<file path="config.mk">
export PLATFORM = ihp-sg13g2
export DESIGN_NAME = fetch_unit_flat
export DESIGN_NICKNAME = d
export VERILOG_FILES = /design/src/rtl/fetch_unit_if.sv /design/src/rtl/fetch_unit.sv /design/src/flat_wrapper.sv
export SDC_FILE = /design/constraint.sdc
export NUM_CORES = 1
export LEC_CHECK = 0
export BUFFER_PORTS_ARGS = -buffer_cell sg13g2_buf_2
export CORE_ASPECT_RATIO = 2
export CORE_MARGIN = 17
export CORE_UTILIZATION = 40
export CTS_CLUSTER_SIZE = 8
export DETAILED_ROUTE_END_ITERATION = 8
export GPL_TIMING_DRIVEN = 0
export PLACE_DENSITY_LB_ADDON = 0.1
export SETUP_SLACK_MARGIN = 0.4
export SKIP_LAST_GASP = 1
export SLEW_MARGIN = 15
export SYNTH_ARGS = -nofsm -noshare
export SYNTH_HDL_FRONTEND = slang
export SYNTH_SLANG_ARGS = --single-unit
</file>
<file path="constraint.sdc">
create_clock -name clk -period 1.7 [get_ports clk]
set_input_delay 0.34 -clock clk [delete_from_list [all_inputs] [get_ports clk]]
set_output_delay 0.34 -clock clk [all_outputs]
set_load 0.005 [all_outputs]
</file>
<file path="src/rtl/fetch_unit_if.sv">
// Fetch unit bus bundle: instruction-memory request/response port plus the
// valid/ready output register toward decode.
// master = fetch unit side, slave = memory/decode side.
interface fetch_unit_if;
   logic        imem_req_o;
   logic [31:0] imem_addr_o;
   logic        imem_gnt_i;
   logic        imem_rvalid_i;
   logic [31:0] imem_rdata_i;
   logic [31:0] ir_o;
   logic [31:0] pc_o;
   logic        ir_valid_o;
   logic        ir_ready_i;

   modport master (
      output imem_req_o, imem_addr_o, ir_o, pc_o, ir_valid_o,
      input  imem_gnt_i, imem_rvalid_i, imem_rdata_i, ir_ready_i
   );

   modport slave (
      input  imem_req_o, imem_addr_o, ir_o, pc_o, ir_valid_o,
      output imem_gnt_i, imem_rvalid_i, imem_rdata_i, ir_ready_i
   );
endinterface

</file>
<file path="src/rtl/fetch_unit.sv">
// Instruction fetch unit: owns the fetch PC, keeps at most one imem request
// outstanding and hands {ir, pc} pairs to decode through a valid/ready register.
// Optional build macro FETCH_MISALIGN_CHECK_EN adds fetch_misalign_o and a FAULT
// state entered on a misaligned redirect target.
//
// state | meaning
// IDLE  | out of reset, waiting for control to leave SEL_PC_NONE
// REQ   | presenting pc_q to imem (gated by stall / full output)
// WAIT  | request granted, waiting for its single response
// HOLD  | response parked in hold buffer behind a full output register
// FAULT | misaligned redirect target seen, no fetching (optional build only)
module fetch_unit #(
   parameter logic [31:0] RESET_PC     = 32'h0000_0000,
   parameter logic [31:0] NOP_INSN     = 32'h0000_0013,
   parameter int          SEL_PC_WIDTH = 2
) (
   input  logic                    clk,
   input  logic                    rst,
   input  logic                    fetch_stall_i,
   input  logic [SEL_PC_WIDTH-1:0] pc_sel_i,
   input  logic                    br_taken_i,
   input  logic [31:0]             next_pc_i,
`ifdef FETCH_MISALIGN_CHECK_EN
   output logic                    fetch_misalign_o,
`endif
   fetch_unit_if.master            bus
);

   localparam logic [SEL_PC_WIDTH-1:0] SEL_PC_NONE   = SEL_PC_WIDTH'(0);
   localparam logic [SEL_PC_WIDTH-1:0] SEL_PC_JUMP   = SEL_PC_WIDTH'(2);
   localparam logic [SEL_PC_WIDTH-1:0] SEL_PC_BRANCH = SEL_PC_WIDTH'(3);

   typedef enum logic [2:0] {
      S_IDLE  = 3'd0,
      S_REQ   = 3'd1,
      S_WAIT  = 3'd2,
      S_HOLD  = 3'd3
`ifdef FETCH_MISALIGN_CHECK_EN
      , S_FAULT = 3'd4
`endif
   } state_t;

   state_t      state_q, state_d;
   logic [31:0] pc_q, pc_d;
   logic [31:0] ir_q, ir_d;
   logic [31:0] pco_q, pco_d;
   logic        valid_q, valid_d;
   logic        kill_q, kill_d;
   logic [31:0] hold_ir_q, hold_ir_d;
   logic [31:0] hold_pc_q, hold_pc_d;
   logic        redirect, handoff, req, grant, rvalid;
   logic [31:0] target;
`ifdef FETCH_MISALIGN_CHECK_EN
   logic        misalign_q, misalign_d;
   logic        misaligned;

   assign target     = next_pc_i;
   assign misaligned = redirect & (next_pc_i[1:0] != 2'b00);
   assign fetch_misalign_o = misalign_q;
`else
   assign target     = next_pc_i & 32'hFFFF_FFFC;
`endif

   assign redirect = (pc_sel_i == SEL_PC_JUMP) | ((pc_sel_i == SEL_PC_BRANCH) & br_taken_i);
   assign handoff  = valid_q & bus.ir_ready_i;
   assign req      = (state_q == S_REQ) & ~fetch_stall_i & (~valid_q | bus.ir_ready_i);
   assign grant    = req & bus.imem_gnt_i;
   assign rvalid   = bus.imem_rvalid_i;

   assign bus.imem_req_o  = req;
   assign bus.imem_addr_o = pc_q;
   assign bus.ir_o        = valid_q ? ir_q : NOP_INSN;
   assign bus.pc_o        = pco_q;
   assign bus.ir_valid_o  = valid_q;

   // State register and datapath registers.
   always_ff @(posedge clk) begin
      if (rst) begin
         state_q    <= S_IDLE;
         pc_q       <= RESET_PC;
         ir_q       <= NOP_INSN;
         pco_q      <= 32'h0;
         valid_q    <= 1'b0;
         kill_q     <= 1'b0;
         hold_ir_q  <= NOP_INSN;
         hold_pc_q  <= 32'h0;
`ifdef FETCH_MISALIGN_CHECK_EN
         misalign_q <= 1'b0;
`endif
      end else begin
         state_q    <= state_d;
         pc_q       <= pc_d;
         ir_q       <= ir_d;
         pco_q      <= pco_d;
         valid_q    <= valid_d;
         kill_q     <= kill_d;
         hold_ir_q  <= hold_ir_d;
         hold_pc_q  <= hold_pc_d;
`ifdef FETCH_MISALIGN_CHECK_EN
         misalign_q <= misalign_d;
`endif
      end
   end

   // Next-state logic; redirect is applied last so it overrides everything else.
   always_comb begin
      state_d    = state_q;
      pc_d       = pc_q;
      ir_d       = ir_q;
      pco_d      = pco_q;
      valid_d    = valid_q;
      kill_d     = kill_q;
      hold_ir_d  = hold_ir_q;
      hold_pc_d  = hold_pc_q;
`ifdef FETCH_MISALIGN_CHECK_EN
      misalign_d = misalign_q;
`endif

      if (handoff) valid_d = 1'b0;

      case (state_q)
         S_IDLE: if (pc_sel_i != SEL_PC_NONE) state_d = S_REQ;
         S_REQ:  if (grant) state_d = S_WAIT;
         S_WAIT: begin
            if (rvalid) begin
               if (kill_q) begin
                  kill_d  = 1'b0;
                  state_d = S_REQ;
               end else if (!valid_q || handoff) begin
                  ir_d    = bus.imem_rdata_i;
                  pco_d   = pc_q;
                  valid_d = 1'b1;
                  pc_d    = pc_q + 32'd4;
                  state_d = S_REQ;
               end else begin
                  hold_ir_d = bus.imem_rdata_i;
                  hold_pc_d = pc_q;
                  pc_d      = pc_q + 32'd4;
                  state_d   = S_HOLD;
               end
            end
         end
         S_HOLD: begin
            if (handoff) begin
               ir_d    = hold_ir_q;
               pco_d   = hold_pc_q;
               valid_d = 1'b1;
               state_d = S_REQ;
            end
         end
`ifdef FETCH_MISALIGN_CHECK_EN
         // A response still owed from before the fault is swallowed here.
         S_FAULT: if (rvalid) kill_d = 1'b0;
`endif
         default: state_d = S_IDLE;
      endcase

      if (redirect) begin
         pc_d    = target;
         valid_d = 1'b0;
         ir_d    = NOP_INSN;
         kill_d  = 1'b0;
         if (state_q == S_WAIT) begin
            if (rvalid) begin
               state_d = S_REQ;
            end else begin
               state_d = S_WAIT;
               kill_d  = 1'b1;
            end
         end
`ifdef FETCH_MISALIGN_CHECK_EN
         // Leaving FAULT with a stale response still owed: wait it out as killed.
         else if (state_q == S_FAULT) begin
            if (kill_q && !rvalid) begin
               state_d = S_WAIT;
               kill_d  = 1'b1;
            end else begin
               state_d = S_REQ;
            end
         end
`endif
         else if (grant) begin
            state_d = S_WAIT;
            kill_d  = 1'b1;
         end else begin
            state_d = S_REQ;
         end
`ifdef FETCH_MISALIGN_CHECK_EN
         misalign_d = misaligned;
         if (misaligned) state_d = S_FAULT;
`endif
      end
   end

endmodule

</file>
<file path="src/flat_wrapper.sv">
// flat-port wrapper written by rule: the top's interface ports become plain ports
module fetch_unit_flat 
#(
   parameter logic [31:0] RESET_PC     = 32'h0000_0000,
   parameter logic [31:0] NOP_INSN     = 32'h0000_0013,
   parameter int          SEL_PC_WIDTH = 2
)
  (clk, rst, fetch_stall_i, pc_sel_i, br_taken_i, next_pc_i, bus_imem_req_o, bus_imem_addr_o, bus_ir_o, bus_pc_o, bus_ir_valid_o, bus_imem_gnt_i, bus_imem_rvalid_i, bus_imem_rdata_i, bus_ir_ready_i);
  fetch_unit_if bus_i ();
  input  logic clk;
  input  logic rst;
  input  logic fetch_stall_i;
  input  logic [SEL_PC_WIDTH-1:0] pc_sel_i;
  input  logic br_taken_i;
  input  logic [31:0] next_pc_i;
  output wire logic [$bits(bus_i.imem_req_o)-1:0] bus_imem_req_o;
  output wire logic [$bits(bus_i.imem_addr_o)-1:0] bus_imem_addr_o;
  output wire logic [$bits(bus_i.ir_o)-1:0] bus_ir_o;
  output wire logic [$bits(bus_i.pc_o)-1:0] bus_pc_o;
  output wire logic [$bits(bus_i.ir_valid_o)-1:0] bus_ir_valid_o;
  input wire logic [$bits(bus_i.imem_gnt_i)-1:0] bus_imem_gnt_i;
  input wire logic [$bits(bus_i.imem_rvalid_i)-1:0] bus_imem_rvalid_i;
  input wire logic [$bits(bus_i.imem_rdata_i)-1:0] bus_imem_rdata_i;
  input wire logic [$bits(bus_i.ir_ready_i)-1:0] bus_ir_ready_i;
  assign bus_imem_req_o = bus_i.imem_req_o;
  assign bus_imem_addr_o = bus_i.imem_addr_o;
  assign bus_ir_o = bus_i.ir_o;
  assign bus_pc_o = bus_i.pc_o;
  assign bus_ir_valid_o = bus_i.ir_valid_o;
  assign bus_i.imem_gnt_i = bus_imem_gnt_i;
  assign bus_i.imem_rvalid_i = bus_imem_rvalid_i;
  assign bus_i.imem_rdata_i = bus_imem_rdata_i;
  assign bus_i.ir_ready_i = bus_ir_ready_i;
  fetch_unit #(.RESET_PC(RESET_PC), .NOP_INSN(NOP_INSN), .SEL_PC_WIDTH(SEL_PC_WIDTH)) u_core (.clk(clk), .rst(rst), .fetch_stall_i(fetch_stall_i), .pc_sel_i(pc_sel_i), .br_taken_i(br_taken_i), .next_pc_i(next_pc_i), .bus(bus_i));
endmodule
</file>
[After elaboration in Yosys (flattened, before gate mapping)]
Index checks and enable logic that the tools add are counted.
Storage, ports and cells
  word-level logic and storage cells: 87
  input port bits: 73
  output and inout bits: 98
  bits in registers: 165
Cells by class
  equality and inequality tests: 14
  add/subtract/negate cells: 1
  reductions and logical operators: 14
  multiplexer cells: 38
  bitwise gates (word level): 11
Operators with widths (number)
  32-bit two-way mux: 13
  32-bit case mux with 2 select lines: 2
  32-bit by 3-bit adder with 32-bit output (second input constant): 1
  3-bit two-way mux: 7
  3-bit case mux with 4 select lines: 1
  1-bit two-way mux: 11
  3-bit by 1-bit inequality test with 1-bit output (second input constant): 3
  4-bit AND reduction: 2
  2-bit nonzero test: 4
  3-bit by 2-bit equality test with 1-bit output (second input constant): 2
  2-bit two-way mux: 3
  2-bit inequality test (second input constant): 3
  3-bit AND reduction: 2
  1-bit AND: 5
  5-bit AND reduction: 1
  2-bit equality test (second input constant): 2
  2-bit by 1-bit inequality test with 1-bit output (second input constant): 2
  1-bit NOT: 4
  3-bit by 1-bit equality test with 1-bit output (second input constant): 1
  3-bit zero test: 1
  3-bit by 2-bit inequality test with 1-bit output (second input constant): 1
  1-bit OR: 2
  1-bit case mux with 2 select lines: 1
  2-bit AND reduction: 1
  other kinds (3): 3

[Depth between registers and ports, before layout]
Gate-level depths: netlist of the first run.
  depth in word-level cells: 7
  gate-level depth with buffers: 8
  mapped depth without buffers: 6

[Worst setup path after synthesis of the first run]
No wires, ideal clock.
  path kind: input -> register
  start: input port bus_imem_rvalid_i
  end: register u_core.pc_q[31] (netlist: u_core.bus.imem_addr_o[31])
  library setup time: 0.128 ns
  stages on the path: 7
  arrival time: 1.277 ns
  path slack: 0.295 ns
  buffers on the path: 1
  required time: 1.572 ns
  cell sequence: nor2b_1 > nand3_1 > buf_4 > nor4_2 > nand4_1 > mux2_2 > o21ai_1
Between the ends
  word-level cells in the longest chain between the ends: 2
RTL lines
  start, declared: line flat_wrapper.sv:22  | input wire logic [$bits(bus_i.imem_rvalid_i)-1:0] bus_imem_rvalid_i;
  2-bit nonzero test (no source line)
  3-bit AND reduction (no source line)
  end signal, assigned: line fetch_unit.sv:92  | pc_q <= pc_d;
  end, declared: line fetch_unit.sv:44  | logic [31:0] pc_q, pc_d;
Every way passes these cells.
A chain may end at the register's enable or synchronous reset.

[Final worst setup path of the first run]
  start: register u_core.pc_q[18] (netlist: u_core.bus.imem_addr_o[18])
  end: register u_core.pc_q[30] (netlist: u_core.bus.imem_addr_o[30])
Between the ends
  word-level cells in the longest chain between the ends: 5
RTL lines
  32-bit by 3-bit adder with 32-bit output: line fetch_unit.sv:133, fetch_unit.sv:138
  32-bit two-way mux: line fetch_unit.sv:126  | if (kill_q) begin
  32-bit two-way mux: line fetch_unit.sv:125  | if (rvalid) begin
  32-bit two-way mux: line fetch_unit.sv:121  | case (state_q)
  32-bit two-way mux: line fetch_unit.sv:158  | if (redirect) begin
Every way passes these cells. The select of a mux whose other input is x is not followed.

==> results of run 1 <==
==> synth_stat cells, drive strengths merged <==
cell type / count / area [um2]
a21o: 3 / 38.10
a21oi: 87 / 789.3
a221oi: 2 / 29.03
and2: 32 / 290.3
and3: 3 / 38.10
and4: 2 / 29.03
buf: 81 / 709.4
dfrbpq: 158 / 7740
inv: 7 / 38.10
mux2: 63 / 1147
nand2: 153 / 1114
nand2b: 8 / 72.58
nand3: 22 / 199.6
nand4: 5 / 54.43
nor2: 143 / 1038
nor2b: 6 / 54.43
nor3: 75 / 680.4
nor4: 7 / 87.09
o21ai: 27 / 244.9
or2: 1 / 9.072
tiehi: 1 / 7.258
tielo: 1 / 7.258
xnor2: 11 / 159.7
xor2: 16 / 232.2
==> flip-flops by register name (all words and copies together), names as in the netlist <==
register and flops:
u_core.hold_ir_q 32, u_core.bus.ir_valid_o 1, u_core.kill_q 1, u_core.ir_q 32, u_core.state_q 2, u_core.bus.pc_o 30, u_core.hold_pc_q 30, u_core.bus.imem_addr_o 30
==> cells in the final DEF (no fill, tap or decap), types with 7 or more instances in the layout <==
cell and count:
buf_2 193, tiehi 158, nand2_1 145, dfrbpq_1 141, nor2_1 135, buf_1 101, a21oi_1 85, buf_8 75
nor3_1 63, mux2_1 60, and2_1 30, o21ai_1 27, buf_16 24, nand3_1 22, dfrbpq_2 17, xor2_1 16
buf_4 14, nor3_2 12, xnor2_1 11, nand2_2 8, inv_1 8, nor2_2 8, nand2b_1 7
==> layout make-up <==
| cell class | instances | area share |
|---|---|---|
| Buffer | 81 | 0.05269 |
| Inverter | 7 | 0.002066 |
| Multi-Input combinational cell | 666 | 0.3098 |
| Tie cell | 162 | 0.05579 |
| Clock inverter | 2 | 0.0005166 |
| Sequential cell | 158 | 0.3687 |
| Clock buffer | 49 | 0.07137 |
| Timing Repair Buffer | 277 | 0.1390 |
==> kinds of logic after synthesis <==
logic type	after synthesis	share of synthesized area
flops	158	0.5227
mux	63	0.07743
compound gates	119	0.07437
other cells	2	0.0009802
simple gates	457	0.2476
xor+xnor	27	0.02646
buf+inv	88	0.05048
==> critical path, stage by stage, from the launching register on <==
cell and delay, ps:
dfrbpq_2 190, buf_8 80, and4_1 180, nand4_1 180, nor4_2 210, nand4_1 140, buf_2 120, xor2_1 100
o21ai_1 100
==> final timing paths <==
path | slack (ps) | to | startpoint
setup / recovery | 260 | u_core.bus.imem_addr_o[30] | u_core.bus.imem_addr_o[18]
hold / removal | 130 | u_core.bus.imem_addr_o[29] | next_pc_i[29]
setup reg to reg | 260 | u_core.bus.imem_addr_o[30] | u_core.bus.imem_addr_o[18]
hold reg to reg | 300 | u_core.hold_ir_q[18] | u_core.hold_ir_q[18]
==> layer usage <==
layer	up-vias	part of all wire	global-route usage	wire length (um)
Metal4	0	0.013	0.001023	500
Metal2	3459	0.60	0.2682	22600
Metal3	112	0.39	0.1328	14840
Metal5	-	0	0	0
Metal1	3993	-	-	-
==> stage by stage <==
stage	area, um2	hold slack [ps]
floorplan	15980	277.3
global placement	17460	284.9
detailed placement	17880	289.2
CTS	20200	111.9
global route	21070	103.8
finish	21070	133.2
==> timing repair <==
item	in CTS	in global routing
setup endpoints to repair	177	162
setup buffers	21	35
hold buffers	0	0
resized for setup	117	109
cloned	0	0
pin swaps	19	32
==> power by group through the flow <==
stage	Sequential (uW)	Combinational [uW]	Clock, uW
detailed placement	5460	1200	0
global route	5450	1710	4290
floorplan	5430	721	0
global placement	5460	1130	0
CTS	5430	1420	4110
finish	5430	1570	4080
==> flow_summary.json, run 1 <==
{
  "cts_tree": "done",
  "grt_usage": 0.09700,
  "reg2regPathDepth": 8,
  "p_sw_uw": 2124,
  "fin_ws_ps": 263.9,
  "critPathLaunchType": "register",
  "power_frac_comb": 0.142,
  "cts_sinks": 158,
  "ant_nets": 0,
  "slew_headroom": 0.8815,
  "cp.required_ps": 1940,
  "routabilityCongestion": 0.5414,
  "multi_input_area_mm2": 0.006528,
  "drive_above_1_share": 0.2639,
  "switching_share": 0.1917,
  "fin_tns_setup_ps": 0,
  "fillCellCount": 2046,
  "ir_worst_vdd_v": 0.009205,
  "diodes": 0,
  "instances_no_fill": 1402,
  "p_int_uw": 8957,
  "vias": 7564,
  "finalPower_uw": 11080,
  "route.detailed.drc": 0,
  "violations": "max-fanout violations",
  "wl_mm": 37.94,
  "clkPwrFrac": 0.368,
  "utilization": 0.5801,
  "grt_max_degree": 17,
  "rsz0062_at_grt": "yes",
  "grt-ovfl-total": 0,
  "grt_pass1_vias": 7580,
  "syn_inst": 914,
  "post-place-ws_ps": -87.19,
  "drv_fanout": 1,
  "path_clk_slew_ps": 30,
  "crit_type": "reg2reg",
  "grt_first_pass_wirelength_mm": 55.74,
  "portBuffers": 163,
  "regArea_mm2": 0.007771,
  "core_area_mm2": 0.03633,
  "hold_path_class": "in2reg",
  "seq_power_share": 0.490,
  "drv_slew": 0,
  "die_y_um": 306.1,
  "start_util": 0.4077,
  "leakage_uw": 1.086,
  "finalSetupViolCount": 0,
  "antenna_found_initial": 0,
  "cp_max_fo": 4,
  "fp.dieW_um": 170.1,
  "cts_root_buf": "buf_8",
  "htree_levels": 5,
  "p_per_area_mw_per_mm2": 525.9,
  "cts_made_buffers": 49,
  "rows": 71,
  "hpwl_mm": 29.76,
  "setup.worst_path.end_class": "register",
  "tightest_slew_ps": 297.1,
  "detail_route.first_pass.iterations": 4,
  "max_freq_mhz": 696.3,
  "cp.arrival_ps": 1670,
  "period_share": 0.8447,
  "status": "finished, violations left",
  "dp.cells": 1295,
  "wire_per_inst_um": 27.06,
  "ys_warn_count": 1,
  "syn_avg_cell_area_um2": 16.20,
  "clock_path_buffers": 3,
  "finalClockSkew_ps": 7.073,
  "hold_viol_final": 0,
  "via_per_inst": 5.395,
  "final_net_count": 1475,
  "dieArea_mm2": 0.05206,
  "holdPathStages": 3,
  "ys_ff_latch": 158,
  "drv_cap": 0,
  "clock_latency_ps": 370,
  "ys_seq_area_frac": 0.5227,
  "taps": 0,
  "synth_area_mm2": 0.01481,
  "pin_count": 171,
  "syn2layout_area_growth_pct": 42.31,
  "synth_cell_types": 31,
  "drt-initial-drc-count": 364,
  "min_period_ps": 1436
}
No activity file was read; power rests on OpenSTA's default activity.
==> run 2: changes to the inputs <==
--- a/config.mk
+++ b/config.mk
@@ -5,6 +5,7 @@
 export SDC_FILE = /design/constraint.sdc
 export NUM_CORES = 1
 export LEC_CHECK = 0
+export ABC_AREA = 1
 export BUFFER_PORTS_ARGS = -buffer_cell sg13g2_buf_2
 export CORE_ASPECT_RATIO = 2
 export CORE_MARGIN = 17
==> constraint.sdc (replaced) <==
create_clock -name clk -period 1.3 [get_ports clk]
set_input_delay 0.26 -clock clk [delete_from_list [all_inputs] [get_ports clk]]
set_output_delay 0.26 -clock clk [all_outputs]
set_load 0.005 [all_outputs]
==> run 2 against run 1 <==
  * The run ends with max-fanout violations, negative setup slack unresolved
  * Die area decreased by 3.1%
  * Count of clock-buffer cells in the layout rose by 4
  * Area after synthesis decreased by 3.6%
  * Worst setup slack got worse by 1400 ps
  * Sequential share of layout area decreased by 3.7 points
  * Power rose by 57%
  * Largest power group unchanged
  * Critical endpoint is now u_core.bus.imem_addr_o[31]
  * First-iteration DRC count is 30% higher
==> flow_summary.json, run 2 <==
{
  "fp.dieW_um": 167.6,
  "ys_top_cells_by_area": "dfrbpq_1, a21oi_1, o21ai_1, inv_1, nor2_1",
  "synthXorXnorAreaFrac": 0.001017,
  "hpwl_mm": 31.75,
  "ys_ff_latch": 158,
  "min_period_ps": 2450,
  "drv_cap": 0,
  "ant_nets": 0,
  "cp.required_ps": 1540,
  "rsz0062_at_grt": "yes",
  "die_y_um": 301.2,
  "final_cell_mix": "a21oi_1, buf_2, tiehi",
  "diodes": 0,
  "metal2_length_mm": 25.26,
  "finalPower_uw": 17450,
  "detail_route.first_pass.iterations": 4,
  "syn_inst": 951,
  "core_area_mm2": 0.03518,
  "ys_seq_area_frac": 0.5423,
  "wl_mm": 43.20,
  "routabilityCongestion": 0.5508,
  "reg_top3": "u_core.hold_ir_q (32), u_core.ir_q (32)",
  "placed_area_mm2": 0.01821,
  "period_share": 1.885,
  "hold_viol_final": 0,
  "switching_share": 0.2176,
  "fin_tns_setup_ps": -22830,
  "slew_headroom": 0.8825,
  "p_per_area_mw_per_mm2": 740.4,
  "drv_fanout": 1,
  "synth_mux_area_frac": 0,
  "cts_made_buffers": 49,
  "via_per_inst": 5.573,
  "synth_top_cells_by_count": "a21oi_1, dfrbpq_1, o21ai_1",
  "antenna_found_initial": 0,
  "syn_avg_cell_area_um2": 15.01,
  "grt_first_pass_wirelength_mm": 60.26,
  "cts_root_buf": "buf_8",
  "hold_ws_ps": 95.26,
  "syn2layout_area_growth_pct": 65.12,
  "p_sw_uw": 3797,
  "synth_top_area_cell": "dfrbpq_1",
  "power_frac_comb": 0.253,
  "drt-initial-drc-count": 473,
  "ir_worst_vdd_v": 0.009868,
  "critPathLaunchType": "register",
  "p_int_uw": 13650,
  "synth.most_common_cell": "a21oi_1",
  "synth_ff_type": "dfrbpq_1",
  "violations": "max-fanout violations, negative setup slack",
  "grt_usage": 0.1093,
  "finalSetupViolCount": 138,
  "rows": 70,
  "cts_sinks": 158,
  "dieArea_mm2": 0.05047,
  "grt_pass1_vias": 8128,
  "synth_cell_types": 28,
  "synth_compound_area_frac": 0.2511,
  "vias": 8494,
  "wire_per_inst_um": 28.35,
  "route.detailed.drc": 0,
  "fin_ws_ps": -1150,
  "cp.arrival_ps": 2690,
  "leakage_uw": 0.9527,
  "setup.worst_path.end_class": "register",
  "utilization": 0.6699,
  "cp_max_fo": 3,
  "taps": 0,
  "fin_area_mm2": 0.02357,
  "finalClockSkew_ps": 9.092,
  "clock_path_buffers": 3,
  "grt-ovfl-total": 0,
  "status": "finished, violations left",
  "wl_metal4_mm": 2.326,
  "clock_latency_ps": 370,
  "synth-simple-area-share": 0.1152,
  "max_freq_mhz": 408.1,
  "cts_tree": "done",
  "path_clk_slew_ps": 30,
  "drv_slew": 0,
  "synth_top_area_frac": 0.5423,
  "hold_path_class": "in2reg",
  "synth_area_mm2": 0.01427,
  "seq_power_share": 0.437,
  "htree_levels": 5,
  "synth_comb_area_leader": "compound AO/OA/AOI/OAI gates",
  "ys_warn_count": 1,
  "wl_metal3_mm": 15.61,
  "grt_max_degree": 17,
  "portBuffers": 163,
  "clkPwrFrac": 0.310,
  "tightest_slew_ps": 294.7,
  "drive_above_1_share": 0.3301,
  "maxUsedRoutingLayer": "Metal5",
  "start_util": 0.4057,
  "pin_count": 171,
  "final_common_cell": "a21oi_1",
  "crit_type": "reg2reg",
  "final_net_count": 1593
}
-- run 2: changes by cell type after synthesis, moves of 10 or more --
cell,change
a21oi_1,+137
inv_1,+113
o21ai_1,+108
nand2_1,-82
nor3_1,-72
mux2_1,-61
nor2_1,-60
and2_1,-32
a22oi_1,+25
xor2_1,-16
xnor2_1,-10
-- run 2: worst max-delay path: stages, from the launching register on --
cell and delay, ps:
dfrbpq_2 200, nand2_2 70, nor3_2 130, nand4_1 190, nor3_2 130, nand4_1 170
nor3_2 160, nand4_1 120, buf_2 120, nor3_2 90, nand3_1 170, nor3_2 130
nand3_1 110, buf_4 110, nor3_2 120, nand3_1 120, nand3_1 70, nand2_1 60
a21oi_2 60
-- run 2: path summary, 6_finish.rpt --
check | start | to | slack [ps] | depth (start not counted)
setup / recovery | u_core.bus.imem_addr_o[2] | u_core.bus.imem_addr_o[31] | -1150 | 18
hold / removal | next_pc_i[2] | u_core.bus.imem_addr_o[2] | 100 | 3
setup reg to reg | u_core.bus.imem_addr_o[2] | u_core.bus.imem_addr_o[31] | -1150 | 18
hold reg to reg | u_core.hold_pc_q[3] | u_core.hold_pc_q[3] | 290 | 2
-- run 2: kinds of logic (layout without fill, tap and decap cells) --
family,Yosys count,in the layout
AOI/OAI and AO/OA,388,388
buffers and inverters,197,610
and+or+nand+nor,205,205
xor gates and xnor gates,1,1
DFF,158,158
other,2,162
-- run 2: layout make-up --
cell class              instances  area [um2]
fillers                      1736       11610
flip-flops and latches        158        7818
multi-input cells             594        5559
repair buffers                358        5002
plain buffers                  75        1693
clock buffers                  53        1533
tie cells                     162        1176
inverters                     122       776.6
clock inverters                 2       10.89
-- run 2: timing repair --
| item | 4_1_cts | 5_1_grt |
|---|---|---|
| resized for setup | 152 | 234 |
| pin swaps | 26 | 42 |
| hold buffers | 0 | 0 |
| setup buffers | 63 | 64 |
| setup endpoints to repair | 252 | 252 |
-- run 2: power groups by stage --
| stage | Combinational (uW) | Sequential [uW] | Clock, uW |
|---|---|---|---|
| floorplan | 1460 | 7610 | 0 |
| global placement | 2320 | 7650 | 0 |
| finish | 4410 | 7620 | 5420 |
| CTS | 3590 | 7580 | 5450 |
| global route | 4680 | 7660 | 5710 |
| detailed placement | 2530 | 7650 | 0 |
-- run 2: layer usage --
| metal | track usage | up-vias |
|---|---|---|
| Metal1 | - | 4311 |
| Metal2 | 0.3210 | 3897 |
| Metal3 | 0.1384 | 284 |
| Metal4 | 0.001271 | 2 |
| Metal5 | 0 | - |
-- run 2: per-stage QoR --
step | std cells | setup slack (ps)
6_report | 1524 | -1150
5_1_grt | 1524 | -1326
4_1_cts | 1460 | -1176
3_5_place_dp | 1342 | -1660
3_3_place_gp | 1274 | -1621
2_1_floorplan | 1111 | -968.6
==> run 3: changes to the inputs <==
--- a/config.mk
+++ b/config.mk
@@ -16,7 +16,6 @@
 export PLACE_DENSITY_LB_ADDON = 0.1
 export SETUP_SLACK_MARGIN = 0.4
 export SKIP_LAST_GASP = 1
-export SLEW_MARGIN = 15
 export SYNTH_ARGS = -nofsm -noshare
 export SYNTH_HDL_FRONTEND = slang
 export SYNTH_SLANG_ARGS = --single-unit
==> constraint.sdc (replaced) <==
create_clock -name clk -period 2 [get_ports clk]
set_input_delay 0.4 -clock clk [delete_from_list [all_inputs] [get_ports clk]]
set_output_delay 0.4 -clock clk [all_outputs]
set_load 0.005 [all_outputs]
==> run 3 against run 2 <==
  * The run still ends with max-fanout violations, negative setup slack unresolved
  * Count of clock-buffer cells in the layout shrank 3
  * Maximum frequency fell by 12%
  * Power down 43%
  * Via count is 0.59% higher
  * Clock skew is 4.5 ps lower
  * Combinational power fell by 65%
  * Critical path depth up 18
  * Register-to-register slack gained 360 ps
  * Clock power shrank 36%
  * Sequential cell count did not move
  * Sequential share of layout area rose by 4.7 points
  * Cell count grew 0.72%
  * Largest cell class unchanged
==> flow_summary.json, run 3 (synthesized netlist as in run 2, its figures left out) <==
{
  "slew_headroom": 0.8627,
  "min_period_ps": 2786,
  "fillCellCount": 2031,
  "metal2_length_mm": 23.43,
  "antenna_found_initial": 0,
  "hold_viol_final": 0,
  "cp.required_ps": 2250,
  "crit_type": "reg2reg",
  "grt_max_degree": 17,
  "finalClockSkew_ps": 4.602,
  "rsz0062_at_grt": "yes",
  "cp_slowest_cell": "dfrbpq_2",
  "period_share": 1.393,
  "vias": 8544,
  "dp.cells": 1342,
  "grt_pass1_vias": 8225,
  "drv_cap": 0,
  "start_util": 0.4057,
  "final_cell_mix": "a21oi_1, buf_1, buf_2",
  "fin_ws_ps": -786.0,
  "hold_path_class": "in2reg",
  "portBuffers": 163,
  "pin_count": 171,
  "clock_path_buffers": 3,
  "placed_area_mm2": 0.01741,
  "die_y_um": 301.2,
  "utilization": 0.5814,
  "post-place-ws_ps": -1028,
  "syn2layout_area_growth_pct": 43.31,
  "reg_top3": "u_core.hold_ir_q (32), u_core.ir_q (32)",
  "maxUsedRoutingLayer": "Metal5",
  "wire_per_inst_um": 27.15,
  "via_per_inst": 5.566,
  "dieArea_mm2": 0.05047,
  "critPathLaunchType": "register",
  "detail_route.first_pass.iterations": 5,
  "tightest_slew_ps": 344.2,
  "cp_max_fo": 2,
  "ant_nets": 0,
  "finalSetupViolCount": 20,
  "fin_area_mm2": 0.02046,
  "setup.worst_path.end_class": "register",
  "cts_sinks": 158,
  "clock_latency_ps": 370,
  "wl_metal4_mm": 2.532,
  "cts_hold_buf": 0,
  "diodes": 0,
  "cp.arrival_ps": 3040,
  "routabilityCongestion": 0.5381,
  "violations": "max-fanout violations, negative setup slack",
  "route.detailed.drc": 0,
  "grt_first_pass_wirelength_mm": 59.77,
  "drive_above_1_share": 0.2202,
  "max_stage_delay_ps": 190,
  "wl_metal3_mm": 15.71,
  "max_freq_mhz": 358.9,
  "wl_mm": 41.67,
  "drv_slew": 0,
  "drv_fanout": 1,
  "grt-ovfl-total": 0,
  "core_area_mm2": 0.03518,
  "p_per_area_mw_per_mm2": 487.8,
  "drt-initial-drc-count": 529,
  "critPathMostFrequentCell": "buf_1",
  "final_common_cell": "a21oi_1",
  "instances_no_fill": 1535,
  "path_clk_slew_ps": 30,
  "ir_worst_vdd_v": 0.008635,
  "hpwl_mm": 31.67,
  "final_net_count": 1607,
  "grt_usage": 0.1085,
  "htree_levels": 5,
  "cts_made_buffers": 49,
  "cts_tree": "done",
  "hold_ws_ps": 237.0,
  "fp.dieW_um": 167.6,
  "leakage_uw": 1.024,
  "taps": 0,
  "rows": 70,
  "cts_root_buf": "buf_8",
  "status": "finished, violations left"
}
run 3: cell types whose count changed in the layout (fill, tap and decap cells not counted), sizes merged:
cell  delta
buf     +11
run 3: power breakdown:
part	total (uW)	switching [uW]	internal, uW
clock network	3480	1100	2380
logic	1560	938	624
registers	4930	148	4790
total	9980	2190	7790
run 3: final cells by class:
| cell class | count | area, um2 | share of cell area |
|---|---|---|---|
| Timing Repair Buffer | 372 | 3282 | 0.1605 |
| Clock inverter | 2 | 10.89 | 0.0005322 |
| Inverter | 122 | 694.9 | 0.03397 |
| Multi-Input combinational cell | 594 | 5352 | 0.2617 |
| Buffer | 75 | 676.8 | 0.03309 |
| Clock buffer | 50 | 1511 | 0.07389 |
| Tie cell | 162 | 1176 | 0.05748 |
| Sequential cell | 158 | 7751 | 0.3789 |
run 3: metal layers:
layer   vias to the layer above  track usage
Metal5                        -            0
Metal4                        2     0.003633
Metal3                      327       0.1419
Metal2                     3891       0.3103
Metal1                     4324            -
run 3: path summary, 6_finish.rpt:
| kind | startpoint | to | slack (ps) | cells past startpoint |
|---|---|---|---|---|
| max | u_core.bus.imem_addr_o[2] | u_core.bus.imem_addr_o[4] | -790 | 36 |
| min | next_pc_i[2] | u_core.bus.imem_addr_o[2] | 240 | 3 |
| max reg2reg | u_core.bus.imem_addr_o[2] | u_core.bus.imem_addr_o[4] | -790 | 36 |
| min reg2reg | u_core.hold_pc_q[3] | u_core.hold_pc_q[3] | 290 | 2 |
run 3: critical path: cells and delay by family (launching register included):
family	cells	cell delay, ps
DFF	1	190
AOI/OAI and AO/OA	2	150
and+or+nand+nor	3	190
buffers and inverters	31	2110
run 3: repair_timing:
action / CTS / global route
endpoints found under the setup margin: 173 / 157
pin swaps: 19 / 30
gates resized for setup: 78 / 60
setup buffers: 77 / 64
run 3: through the flow:
step / setup TNS [ps] / total power [uW]
final: -9297 / 9978
after global routing: -12620 / 10330
after CTS: -4868 / 9899
after detailed placement: -39710 / 6323
after global placement: -12010 / 6190
after floorplan: -954.1 / 5608
